<file path="config.mk">
export PLATFORM = ihp-sg13g2
export DESIGN_NAME = oled_ctrl
export DESIGN_NICKNAME = d
export VERILOG_FILES = /design/src/rtl/oled_ctrl_pkg.sv /design/src/rtl/oled_cmd_rom.sv /design/src/rtl/oled_ctrl.sv
export SDC_FILE = /design/constraint.sdc
export NUM_CORES = 1
export LEC_CHECK = 0
export BUFFER_PORTS_ARGS = -buffer_cell sg13g2_buf_2
export CAP_MARGIN = 20
export CELL_PAD_IN_SITES_DETAIL_PLACEMENT = 0
export CELL_PAD_IN_SITES_GLOBAL_PLACEMENT = 1
export CORE_ASPECT_RATIO = 1.4
export CORE_MARGIN = 24
export CORE_UTILIZATION = 49
export CTS_CLUSTER_SIZE = 6
export DETAILED_ROUTE_END_ITERATION = 12
export GPL_TIMING_DRIVEN = 0
export PLACE_DENSITY = 0.81
export SETUP_SLACK_MARGIN = 0.2
export SYNTH_ARGS = -nofsm -noshare
export SYNTH_HDL_FRONTEND = slang
export SYNTH_SLANG_ARGS = --single-unit
export TNS_END_PERCENT = 50
</file>
<file path="constraint.sdc">
create_clock -name clk_i -period 2.7 [get_ports clk_i]
set_input_delay 0.675 -clock clk_i [delete_from_list [all_inputs] [get_ports clk_i]]
set_output_delay 0.675 -clock clk_i [all_outputs]
set_load 0.02 [all_outputs]
</file>
<file path="src/rtl/oled_ctrl_pkg.sv">
// -----------------------------------------------------------------------------
// oled_ctrl_pkg
// Shared types and constants for the SSD1306-class OLED power/command
// controller: top-level state encoding, byte-sender sub-phase encoding,
// panel command bytes and the layout of the init/power-down command ROM.
// -----------------------------------------------------------------------------
package oled_ctrl_pkg;

    typedef enum logic [3:0] {
        ST_OFF,
        ST_PU_VDD,
        ST_PU_SEND,
        ST_PU_RES_LO,
        ST_PU_RES_HI,
        ST_PU_VBAT,
        ST_READY,
        ST_XFER,
        ST_PD_SEND,
        ST_PD_VBAT
    } oled_state_e;

    // Handshake phases of one byte towards spi_host.
    typedef enum logic [1:0] {
        SND_WAIT_RDY,
        SND_WAIT_CS_LO,
        SND_WAIT_CS_HI,
        SND_WAIT_DONE
    } snd_phase_e;

    localparam logic [7:0] CMD_DISP_OFF      = 8'hAE;
    localparam logic [7:0] CMD_CHARGE_PUMP   = 8'h8D;
    localparam logic [7:0] CMD_PUMP_ENABLE   = 8'h14;
    localparam logic [7:0] CMD_PRECHARGE     = 8'hD9;
    localparam logic [7:0] CMD_PRECHARGE_VAL = 8'hF1;
    localparam logic [7:0] CMD_CONTRAST      = 8'h81;
    localparam logic [7:0] CMD_CONTRAST_VAL  = 8'h0F;
    localparam logic [7:0] CMD_SEG_REMAP     = 8'hA1;
    localparam logic [7:0] CMD_COM_SCAN_DEC  = 8'hC8;
    localparam logic [7:0] CMD_COM_PINS      = 8'hDA;
    localparam logic [7:0] CMD_COM_PINS_VAL  = 8'h20;
    localparam logic [7:0] CMD_DISP_ON       = 8'hAF;

    // Command ROM layout: three power-up groups followed by the power-down byte.
    localparam int STEP_W   = 4;
    localparam int GRP0_LEN = 1;   // display off before reset pulse
    localparam int GRP1_LEN = 4;   // charge pump + precharge before VBAT
    localparam int GRP2_LEN = 7;   // panel setup + display on after VBAT

    localparam logic [STEP_W-1:0] STEP_GRP0_END = STEP_W'(GRP0_LEN - 1);
    localparam logic [STEP_W-1:0] STEP_GRP1_END = STEP_W'(GRP0_LEN + GRP1_LEN - 1);
    localparam logic [STEP_W-1:0] STEP_GRP2_END = STEP_W'(GRP0_LEN + GRP1_LEN + GRP2_LEN - 1);
    localparam logic [STEP_W-1:0] STEP_PD       = STEP_W'(GRP0_LEN + GRP1_LEN + GRP2_LEN);

endpackage

</file>
<file path="src/rtl/oled_cmd_rom.sv">
// -----------------------------------------------------------------------------
// oled_cmd_rom
// Combinational lookup of the panel command sequence.
//   step_i : index into the sequence (power-up groups, then power-down byte)
//   byte_o : command byte to send for this step
//   last_o : high when this step is the final byte of its group
// -----------------------------------------------------------------------------
module oled_cmd_rom
    import oled_ctrl_pkg::*;
(
    input  logic [STEP_W-1:0] step_i,
    output logic [7:0]        byte_o,
    output logic              last_o
);

    always_comb begin
        byte_o = CMD_DISP_OFF;
        last_o = 1'b1;
        case (step_i)
            4'd0:    begin byte_o = CMD_DISP_OFF;      last_o = 1'b1; end
            4'd1:    begin byte_o = CMD_CHARGE_PUMP;   last_o = 1'b0; end
            4'd2:    begin byte_o = CMD_PUMP_ENABLE;   last_o = 1'b0; end
            4'd3:    begin byte_o = CMD_PRECHARGE;     last_o = 1'b0; end
            4'd4:    begin byte_o = CMD_PRECHARGE_VAL; last_o = 1'b1; end
            4'd5:    begin byte_o = CMD_CONTRAST;      last_o = 1'b0; end
            4'd6:    begin byte_o = CMD_CONTRAST_VAL;  last_o = 1'b0; end
            4'd7:    begin byte_o = CMD_SEG_REMAP;     last_o = 1'b0; end
            4'd8:    begin byte_o = CMD_COM_SCAN_DEC;  last_o = 1'b0; end
            4'd9:    begin byte_o = CMD_COM_PINS;      last_o = 1'b0; end
            4'd10:   begin byte_o = CMD_COM_PINS_VAL;  last_o = 1'b0; end
            4'd11:   begin byte_o = CMD_DISP_ON;       last_o = 1'b1; end
            4'd12:   begin byte_o = CMD_DISP_OFF;      last_o = 1'b1; end
            default: begin byte_o = CMD_DISP_OFF;      last_o = 1'b1; end
        endcase
    end

endmodule

</file>
<file path="src/rtl/oled_ctrl.sv">
// -----------------------------------------------------------------------------
// oled_ctrl
// Power sequencing and command controller for an SSD1306-class OLED panel.
// Runs VDD -> reset pulse -> charge pump -> VBAT -> panel setup on power-up,
// then arbitrates spi_host between a user byte-write port and the
// display-off / VBAT-off / VDD-off power-down sequence.
//
// Ports
//   clk_i, rst_i               clock, asynchronous active-high reset
//   pwr_on_req_i               start power-up (honoured only in OFF)
//   pwr_off_req_i              start power-down (honoured only in READY)
//   wr_valid_i/wr_data_i/wr_dc_i, wr_ready_o   user byte handshake
//   init_done_o, busy_o        status
//   spi_start_o, spi_data_o    byte request to spi_host
//   spi_ready_i, spi_ncs_i     spi_host ready and chip-select monitor
//   dc_o, res_n_o, vdd_n_o, vbat_n_o   panel pins
// -----------------------------------------------------------------------------
module oled_ctrl
    import oled_ctrl_pkg::*;
#(
    parameter int DLY_1MS_CYCLES = 100000,
    parameter int VBAT_DLY_MS    = 100,
    parameter int RES_DLY_MS     = 1
) (
    input  logic       clk_i,
    input  logic       rst_i,
    input  logic       pwr_on_req_i,
    input  logic       pwr_off_req_i,
    input  logic       wr_valid_i,
    input  logic [7:0] wr_data_i,
    input  logic       wr_dc_i,
    output logic       wr_ready_o,
    output logic       init_done_o,
    output logic       busy_o,
    output logic       spi_start_o,
    output logic [7:0] spi_data_o,
    input  logic       spi_ready_i,
    input  logic       spi_ncs_i,
    output logic       dc_o,
    output logic       res_n_o,
    output logic       vdd_n_o,
    output logic       vbat_n_o
);

    localparam logic [31:0] CYC_LAST = 32'(DLY_1MS_CYCLES - 1);

    oled_state_e       state_q;
    snd_phase_e        snd_q;
    logic [STEP_W-1:0] step_q;
    logic              vdd_n_q, vbat_n_q, res_n_q, dc_q, start_q;
    logic [7:0]        data_q;

    logic [31:0]       cyc_q, cyc_d, ms_q, ms_d;
    logic [31:0]       dly_ms_last;
    logic              in_dly, dly_done;

    logic [7:0]        rom_byte;
    logic              rom_last;

    oled_cmd_rom u_rom (
        .step_i (step_q),
        .byte_o (rom_byte),
        .last_o (rom_last)
    );

    // Delay length for the current wait state; counters idle at zero elsewhere,
    // so every wait starts from a clean count on entry.
    always_comb begin
        in_dly      = 1'b1;
        dly_ms_last = '0;
        case (state_q)
            ST_PU_VDD:                 dly_ms_last = 32'd0;
            ST_PU_RES_LO, ST_PU_RES_HI: dly_ms_last = 32'(RES_DLY_MS - 1);
            ST_PU_VBAT, ST_PD_VBAT:    dly_ms_last = 32'(VBAT_DLY_MS - 1);
            default:                   in_dly = 1'b0;
        endcase
    end

    assign dly_done = in_dly && (cyc_q == CYC_LAST) && (ms_q == dly_ms_last);

    always_comb begin
        cyc_d = cyc_q;
        ms_d  = ms_q;
        if (!in_dly || dly_done) begin
            cyc_d = '0;
            ms_d  = '0;
        end else if (cyc_q == CYC_LAST) begin
            cyc_d = '0;
            ms_d  = ms_q + 32'd1;
        end else begin
            cyc_d = cyc_q + 32'd1;
        end
    end

    always_ff @(posedge clk_i or posedge rst_i) begin
        if (rst_i) begin
            cyc_q <= '0;
            ms_q  <= '0;
        end else begin
            cyc_q <= cyc_d;
            ms_q  <= ms_d;
        end
    end

    always_ff @(posedge clk_i or posedge rst_i) begin
        if (rst_i) begin
            state_q  <= ST_OFF;
            snd_q    <= SND_WAIT_RDY;
            step_q   <= '0;
            vdd_n_q  <= 1'b1;
            vbat_n_q <= 1'b1;
            res_n_q  <= 1'b1;
            dc_q     <= 1'b0;
            start_q  <= 1'b0;
            data_q   <= '0;
        end else begin
            case (state_q)
                ST_OFF: begin
                    if (pwr_on_req_i) begin
                        state_q <= ST_PU_VDD;
                        vdd_n_q <= 1'b0;
                    end
                end

                ST_PU_VDD, ST_PU_RES_HI, ST_PU_VBAT: begin
                    if (dly_done) begin
                        state_q <= ST_PU_SEND;
                        snd_q   <= SND_WAIT_RDY;
                    end
                end

                ST_PU_RES_LO: begin
                    if (dly_done) begin
                        state_q <= ST_PU_RES_HI;
                        res_n_q <= 1'b1;
                    end
                end

                ST_PU_SEND, ST_PD_SEND, ST_XFER: begin
                    case (snd_q)
                        SND_WAIT_RDY: begin
                            // User bytes were latched into data_q on accept.
                            if (spi_ready_i) begin
                                start_q <= 1'b1;
                                if (state_q != ST_XFER) data_q <= rom_byte;
                                snd_q <= SND_WAIT_CS_LO;
                            end
                        end
                        SND_WAIT_CS_LO: if (!spi_ncs_i) snd_q <= SND_WAIT_CS_HI;
                        SND_WAIT_CS_HI: begin
                            if (spi_ncs_i) begin
                                start_q <= 1'b0;
                                snd_q   <= SND_WAIT_DONE;
                            end
                        end
                        SND_WAIT_DONE: begin
                            if (spi_ready_i) begin
                                snd_q <= SND_WAIT_RDY;
                                if (state_q == ST_XFER) begin
                                    state_q <= ST_READY;
                                end else if (!rom_last) begin
                                    step_q <= step_q + 1'b1;
                                end else if (state_q == ST_PD_SEND) begin
                                    state_q  <= ST_PD_VBAT;
                                    vbat_n_q <= 1'b1;
                                    step_q   <= '0;
                                end else if (step_q == STEP_GRP0_END) begin
                                    state_q <= ST_PU_RES_LO;
                                    res_n_q <= 1'b0;
                                    step_q  <= step_q + 1'b1;
                                end else if (step_q == STEP_GRP1_END) begin
                                    state_q  <= ST_PU_VBAT;
                                    vbat_n_q <= 1'b0;
                                    step_q   <= step_q + 1'b1;
                                end else begin
                                    state_q <= ST_READY;
                                    step_q  <= '0;
                                end
                            end
                        end
                        default: snd_q <= SND_WAIT_RDY;
                    endcase
                end

                ST_READY: begin
                    // Power-down wins over a user byte in the same cycle.
                    if (pwr_off_req_i) begin
                        state_q <= ST_PD_SEND;
                        snd_q   <= SND_WAIT_RDY;
                        step_q  <= STEP_PD;
                        dc_q    <= 1'b0;
                    end else if (wr_valid_i) begin
                        state_q <= ST_XFER;
                        snd_q   <= SND_WAIT_RDY;
                        data_q  <= wr_data_i;
                        dc_q    <= wr_dc_i;
                    end
                end

                ST_PD_VBAT: begin
                    if (dly_done) begin
                        state_q <= ST_OFF;
                        vdd_n_q <= 1'b1;
                    end
                end

                default: state_q <= ST_OFF;
            endcase
        end
    end

    assign wr_ready_o  = (state_q == ST_READY) && !pwr_off_req_i;
    assign init_done_o = (state_q == ST_READY) || (state_q == ST_XFER);
    assign busy_o      = (state_q != ST_OFF) && (state_q != ST_READY);
    assign spi_start_o = start_q;
    assign spi_data_o  = data_q;
    assign dc_o        = dc_q;
    assign res_n_o     = res_n_q;
    assign vdd_n_o     = vdd_n_q;
    assign vbat_n_o    = vbat_n_q;

endmodule

</file>
==> impl_metrics.yaml, run 1 <==
worst_setup_path:
  critPathMaxFanout: 8
  timing.critical_path.required_ps: 2030
  setup_crit_start: "state_q[1]$_DFFE_PP0P_"
  timing.critical_path.arrival_ps: 1630
  timing.reg2reg.worst_path_depth: 10
  crit_path_start_kind: "flop"
  setup.worst_path.end: "wr_ready_o"
  r2r-start: "cyc_q[17]$_DFF_PP0_"
  timing.rr.end: "ms_q[26]$_DFFE_PP0P_"
  setup.reg_to_reg.worst_slack_ps: 600
  worst_setup_path_end_kind: "output pin"
  worst-setup-path-type: "flop to output pin"
final_layout:
  final_layout_size_suffix_gt1_share_pct: 10.6
  layout_commonest_cell: "sg13g2_dfrbpq_1"
  antenna-diode-count: 0
  multiInputGateArea_um2: 4630
  nNetsFinal: 715
  final-seq-area_um2: 4260
  fin_util_pct: 58.2
  area_growth_pct: 14.9
  fill_cells: 1015
  mostFrequentLayoutCells: "sg13g2_dfrbpq_1, sg13g2_buf_1, sg13g2_o21ai_1"
clock_tree:
  cts_max_path_buffers: 2
  clk_transition_reported_paths_ps: 30
  cts_hold_buffers: 0
  clock_latency_ps: 300
  cts_made_buffers: 17
  clock_sink_count: 87
  root_buffer: "sg13g2_buf_8"
  cts_tree: "built"
  clock_tree.htree_level_count: 4
drt:
  drt_wl_total_um: 18600
  drt_pre_antenna_iters: 5
  routed_wirelength_normalized_by_instance_count_um: 26.3
  drt-metal2-wl_um: 10500
  detail_route.vias_per_cell: 6.71
  final_antenna_net_count: 0
  metal4_wire_len_um: 1060
  number_of_remaining_drc_errors: 0
  detailedRoute.firstIterationViolations: 351
  dr_wl_metal3_um: 7000
  dr_total_vias: 4734
synth:
  sequential_cell_area_fraction_in_the_yosys_report_pct: 45.3
  post_synth_inst_count: 605
  syn_nets: 621
  yosysWarnings: 1
  ys_types: 32
  synth.ff_latch_count: 87
  postSynthAreaPerCell_um2: 15.6
  syn-cell-area_um2: 9410
  synth_top_flop_cell: "sg13g2_dfrbpq_1"
floorplan:
  coreArea_um2: 18600
  floorplan.initialDensity_pct: 50.6
  chipHeight_um: 212
  floorplan.die_area_um2: 35000
  fp.dieW_um: 165
  row_count: 42
  tap-cell-count: 0
  ports_placed_on_the_boundary: 32
pwr:
  pwr-share-comb_pct: 28.4
  internal_power_mw: 3.33
  share_seq_of_total_power_pct: 43.0
  max-vdd-ir-drop_uv: 7650
  net_switching_fraction_of_the_power_pct: 27.6
  power_density_nw_per_um2: 425
  switchingPower_mw: 1.27
  power.share.clock_pct: 28.6
  power.leakage_nw: 543
timing:
  worst_slew_pin_slew_ps: 430
  timing.final.setup_violations: 0
  totalNegativeSetupSlack_ps: 0
  fanout_violations: 1
  final_hold_violations: 0
  final.period_utilization_pct: 85.3
  clock_period_minus_worst_slack_ps: 2300
  finalMaxSlewViolations: 0
  grt_setup_unrepaired: "no"
  max_clock_freq_mhz: 434
  finClkSkew_ps: 7.91
  timing.max_slew.rel_slack_pct: 82.8
grt:
  grt_max_degree: 17
  grt_pass1_vias: 4551
  grt_first_pass_wirelength_um: 29200
  grt_antenna_before_repair: 0
  gr-usage-all-layers_pct: 7.25
  grt-ovfl-total: 0
worst_hold_path:
  worstHoldStart: "vbat_n_o$_DFFE_PP1P_"
  min_path_type: "flop to flop"
placed_design:
  place.port_buffers: 29
  detailedPlacementHpwl_um: 14300
  place_congestion: 0.485
outcome:
  status: "finished, violations left"
  violations: "fanout limit"
flow_run:
  maxCapViolations: 0
-- power groups by stage --
stage	Sequential (mW)	Clock [mW]	Combinational, mW
floorplan	2.02	0	0.845
global placement	2.00	0	1.19
detailed placement	1.99	0	1.29
CTS	1.98	1.34	1.30
global route	1.98	1.38	1.44
finish	1.98	1.31	1.31
-- flip-flops by register name, summed over array words and instances, names as in the netlist --
name	count
snd_q	2
step_q	4
ms_q	32
vbat_n_o	1
dc_o	1
spi_data_o	8
cyc_q	32
vdd_n_o	1
state_q	4
spi_start_o	1
res_n_o	1
-- logic make-up after synthesis --
kind of cell / Yosys count / share of synthesized area [%]
AOI/OAI and AO/OA: 131 / 13.4
xor gates and xnor gates: 36 / 5.55
muxes: 16 / 3.08
DFF: 87 / 45.3
and+or+nand+nor: 270 / 27.2
buffers and inverters: 65 / 5.55
-- metal layers --
metal   global-route usage, %  part of all wire (%)
Metal2                   20.2                    57
Metal3                   9.68                    38
Metal4                  0.229                   5.7
Metal5                      0                     0
-- how the worst min path moves through the flow --
stage	cells past startpoint	to
CTS	2	vdd_n_o$_DFFE_PP1P_
floorplan	2	vdd_n_o$_DFFE_PP1P_
global route	2	vbat_n_o$_DFFE_PP1P_
finish	2	vbat_n_o$_DFFE_PP1P_
detailed placement	2	vbat_n_o$_DFFE_PP1P_
global placement	2	vbat_n_o$_DFFE_PP1P_
-- layout make-up --
class | instances | share of cell area, %
clock buffer | 17 | 6.93
clock inverter | 9 | 0.453
multi-input combinational | 453 | 42.9
sequential | 87 | 39.4
buffer | 45 | 3.83
timing repair buffer | 75 | 5.52
inverter | 20 | 1.01
-- stage by stage --
step | hold slack [ps] | cell area [um^2] | setup WS [ps] | power (mW) | cells
2_1_floorplan | 262 | 9410 | 312 | 2.86 | 605
3_3_place_gp | 274 | 9680 | -349 | 3.19 | 634
3_5_place_dp | 279 | 9990 | 568 | 3.28 | 677
4_1_cts | 286 | 10800 | 234 | 4.61 | 703
5_1_grt | 294 | 10800 | 264 | 4.80 | 706
6_report | 282 | 10800 | 397 | 4.60 | 706
-- critical path: stages, from the launching register on --
cell	delay [ps]
sg13g2_dfrbpq_1	190
sg13g2_buf_2	100
sg13g2_buf_1	170
sg13g2_nor2b_2	180
sg13g2_nand3b_1	100
sg13g2_buf_2	110
sg13g2_buf_1	170
sg13g2_nor2_1	160
sg13g2_buf_2	150
-- synthesized netlist by cell type (all sizes together) (15+ instances only) --
master	number	area, um^2
mux2	16	290
xnor2	16	232
and2	15	136
buf	45	414
nand4	24	261
nand3	25	227
o21ai	66	599
nor4	16	196
inv	20	109
a21oi	44	399
dfrbpq	87	4260
or3	23	292
xor2	20	290
nor2	63	464
nand2	46	334
-- repair_timing --
action                     CTS  global route
setup endpoints to repair    0             1
resized for setup            0             1
setup buffers                0             3
Power figures use the tool's default switching activity.
==> inputs of run 2 (changes only) <==
--- a/config.mk
+++ b/config.mk
@@ -5,15 +5,15 @@
 export SDC_FILE = /design/constraint.sdc
 export NUM_CORES = 1
 export LEC_CHECK = 0
-export BUFFER_PORTS_ARGS = -buffer_cell sg13g2_buf_2
 export CAP_MARGIN = 20
 export CELL_PAD_IN_SITES_DETAIL_PLACEMENT = 0
 export CELL_PAD_IN_SITES_GLOBAL_PLACEMENT = 1
 export CORE_ASPECT_RATIO = 1.4
 export CORE_MARGIN = 24
-export CORE_UTILIZATION = 49
+export CORE_UTILIZATION = 51
 export CTS_CLUSTER_SIZE = 6
 export DETAILED_ROUTE_END_ITERATION = 12
+export DONT_BUFFER_PORTS = 1
 export GPL_TIMING_DRIVEN = 0
 export PLACE_DENSITY = 0.81
 export SETUP_SLACK_MARGIN = 0.2
==> run 2 against run 1 <==
The run still ends with fanout limit unresolved. Worst hold slack hardly changed. Global-route usage up 0.20 points. Register-to-register slack better by 50 ps. Sequential share of layout area grew 1.1 points. Critical path type unchanged. Critical endpoint unchanged.
==> impl_metrics.yaml, run 2 (same netlist as run 1, synthesis figures left out) <==
flow_run:
  maxCapViolations: 0
worst_hold_path:
  min_path_type: "flop to flop"
  worstHoldStart: "vdd_n_o$_DFFE_PP1P_"
worst_setup_path:
  worst_setup_path_end_kind: "output pin"
  critPathMaxFanout: 8
  worst-setup-path-type: "flop to output pin"
  crit_path_start_kind: "flop"
  setup_crit_start: "state_q[1]$_DFFE_PP0P_"
  timing.critical_path.required_ps: 2030
  r2r-start: "cyc_q[17]$_DFF_PP0_"
  timing.critical_path.arrival_ps: 1590
  setup.reg_to_reg.worst_slack_ps: 650
outcome:
  violations: "fanout limit"
  status: "finished, violations left"
grt:
  grt_antenna_before_repair: 0
  grt_pass1_vias: 4577
  globalRoutemetal2Util_pct: 20.7
  gr-usage-all-layers_pct: 7.46
  globalRoutemetal4Util_pct: 0.216
  busiest_layer: "Metal2"
  global_route.usage.metal3_pct: 10.2
  grt-ovfl-total: 0
  grt_first_pass_wirelength_um: 29100
  grt_max_degree: 17
timing:
  final_hold_violations: 0
  fanout_violations: 1
  finClkSkew_ps: 8.61
  totalNegativeSetupSlack_ps: 0
  worst_slew_pin_slew_ps: 447
  timing.max_slew.rel_slack_pct: 82.2
  final.period_utilization_pct: 83.8
  timing.final.setup_violations: 0
  setup_slack_ps: 436
  grt_setup_unrepaired: "no"
  clock_period_minus_worst_slack_ps: 2260
  finalMaxSlewViolations: 0
  max_clock_freq_mhz: 442
drt:
  final_antenna_net_count: 0
  drt_pre_antenna_iters: 4
  drt_wl_total_um: 18100
  detailedRoute.firstIterationViolations: 265
  number_of_remaining_drc_errors: 0
  detail_route.vias_per_cell: 6.79
  routed_wirelength_normalized_by_instance_count_um: 26.8
  dr_total_vias: 4577
clock_tree:
  postcts_setup_bufs: 0
  cts_max_path_buffers: 2
  clock_latency_ps: 300
  root_buffer: "sg13g2_buf_8"
  clk_transition_reported_paths_ps: 30
  cts_hold_buffers: 0
  clock_sink_count: 87
  cts_tree: "built"
  clock_tree.htree_level_count: 4
  cts_made_buffers: 17
final_layout:
  area_growth_pct: 11.9
  antenna-diode-count: 0
  final_layout_size_suffix_gt1_share_pct: 6.97
  mostFrequentLayoutCells: "sg13g2_dfrbpq_1, sg13g2_o21ai_1, sg13g2_buf_1"
  layout_commonest_cell: "sg13g2_dfrbpq_1"
  final_cell_area_um2: 10500
  nNetsFinal: 683
floorplan:
  row_count: 41
  coreArea_um2: 17800
  chipHeight_um: 209
  floorplan.die_area_um2: 34000
  fp.dieW_um: 163
  ports_placed_on_the_boundary: 32
  tap-cell-count: 0
  floorplan.initialDensity_pct: 53.0
placed_design:
  place.port_buffers: 0
  place_area_um2: 9730
  detailedPlacementHpwl_um: 13800
  detailedPlace.worstSlack_ps: 531
  place_congestion: 0.525
pwr:
  power.leakage_nw: 500
  power_density_nw_per_um2: 430
  max-vdd-ir-drop_uv: 6330
  finalPower_mw: 4.53
==> run 2: cell types whose count changed in the layout (fill, tap and decap cells not counted) <==
cell | previous run | this run
sg13g2_nor2_1 | 61 | 60
sg13g2_buf_2 | 47 | 18
sg13g2_nor2_2 | 2 | 3
sg13g2_buf_1 | 68 | 65
==> run 2: repair_timing <==
| action | 4_1_cts | 5_1_grt |
|---|---|---|
| hold endpoints to repair | 0 | 0 |
| endpoints found under the setup margin | 0 | 1 |
| resized for setup | 0 | 2 |
==> run 2: layout make-up <==
| type | count | area, um^2 |
|---|---|---|
| Clock buffer | 17 | 749 |
| Timing Repair Buffer | 43 | 312 |
| Multi-Input combinational cell | 453 | 4640 |
| Fill cell | 989 | 7250 |
| Clock inverter | 9 | 49.0 |
| Inverter | 20 | 109 |
| Sequential cell | 87 | 4260 |
| Buffer | 45 | 414 |
==> run 2: where the power goes <==
part | internal (mW) | switching (mW) | total [mW]
sequential | 1.93 | 0.0933 | 2.02
combinational | 0.450 | 0.746 | 1.20
clock | 0.896 | 0.413 | 1.31
total | 3.28 | 1.25 | 4.53
==> run 2: worst paths after layout <==
kind	cells after the start	to
worst min register to register	2	vdd_n_o$_DFFE_PP1P_
max in group asynchronous	4	ms_q[28]$_DFFE_PP0P_
worst max-delay path	7	wr_ready_o
worst min-delay path	2	vdd_n_o$_DFFE_PP1P_
worst max register to register	10	ms_q[25]$_DFFE_PP0P_
min in group asynchronous	2	vdd_n_o$_DFFE_PP1P_
==> run 2: per-layer routing <==
metal / wire (um) / up-vias / part of all wire (%)
Metal1: - / 2341 / -
Metal2: 10200 / 2125 / 57
Metal3: 7070 / 109 / 39
Metal4: 768 / 2 / 4.3
Metal5: 6 / - / 0.033
==> run 2: critical path: stages, from the launching register on <==
cell,delay [ps]
sg13g2_dfrbpq_1,190
sg13g2_buf_2,100
sg13g2_buf_1,170
sg13g2_nor2b_2,230
sg13g2_nand3b_1,110
sg13g2_buf_2,110
sg13g2_buf_1,170
sg13g2_nor2_2,200
==> run 2: stage by stage <==
stage | std cells | utilization [%] | hold slack (ps)
2_1_floorplan | 605 | - | 262
3_3_place_gp | 605 | 53.0 | 271
3_5_place_dp | 648 | 54.7 | 278
4_1_cts | 674 | 59.2 | 286
5_1_grt | 674 | 59.2 | 301
6_report | 674 | 59.2 | 282
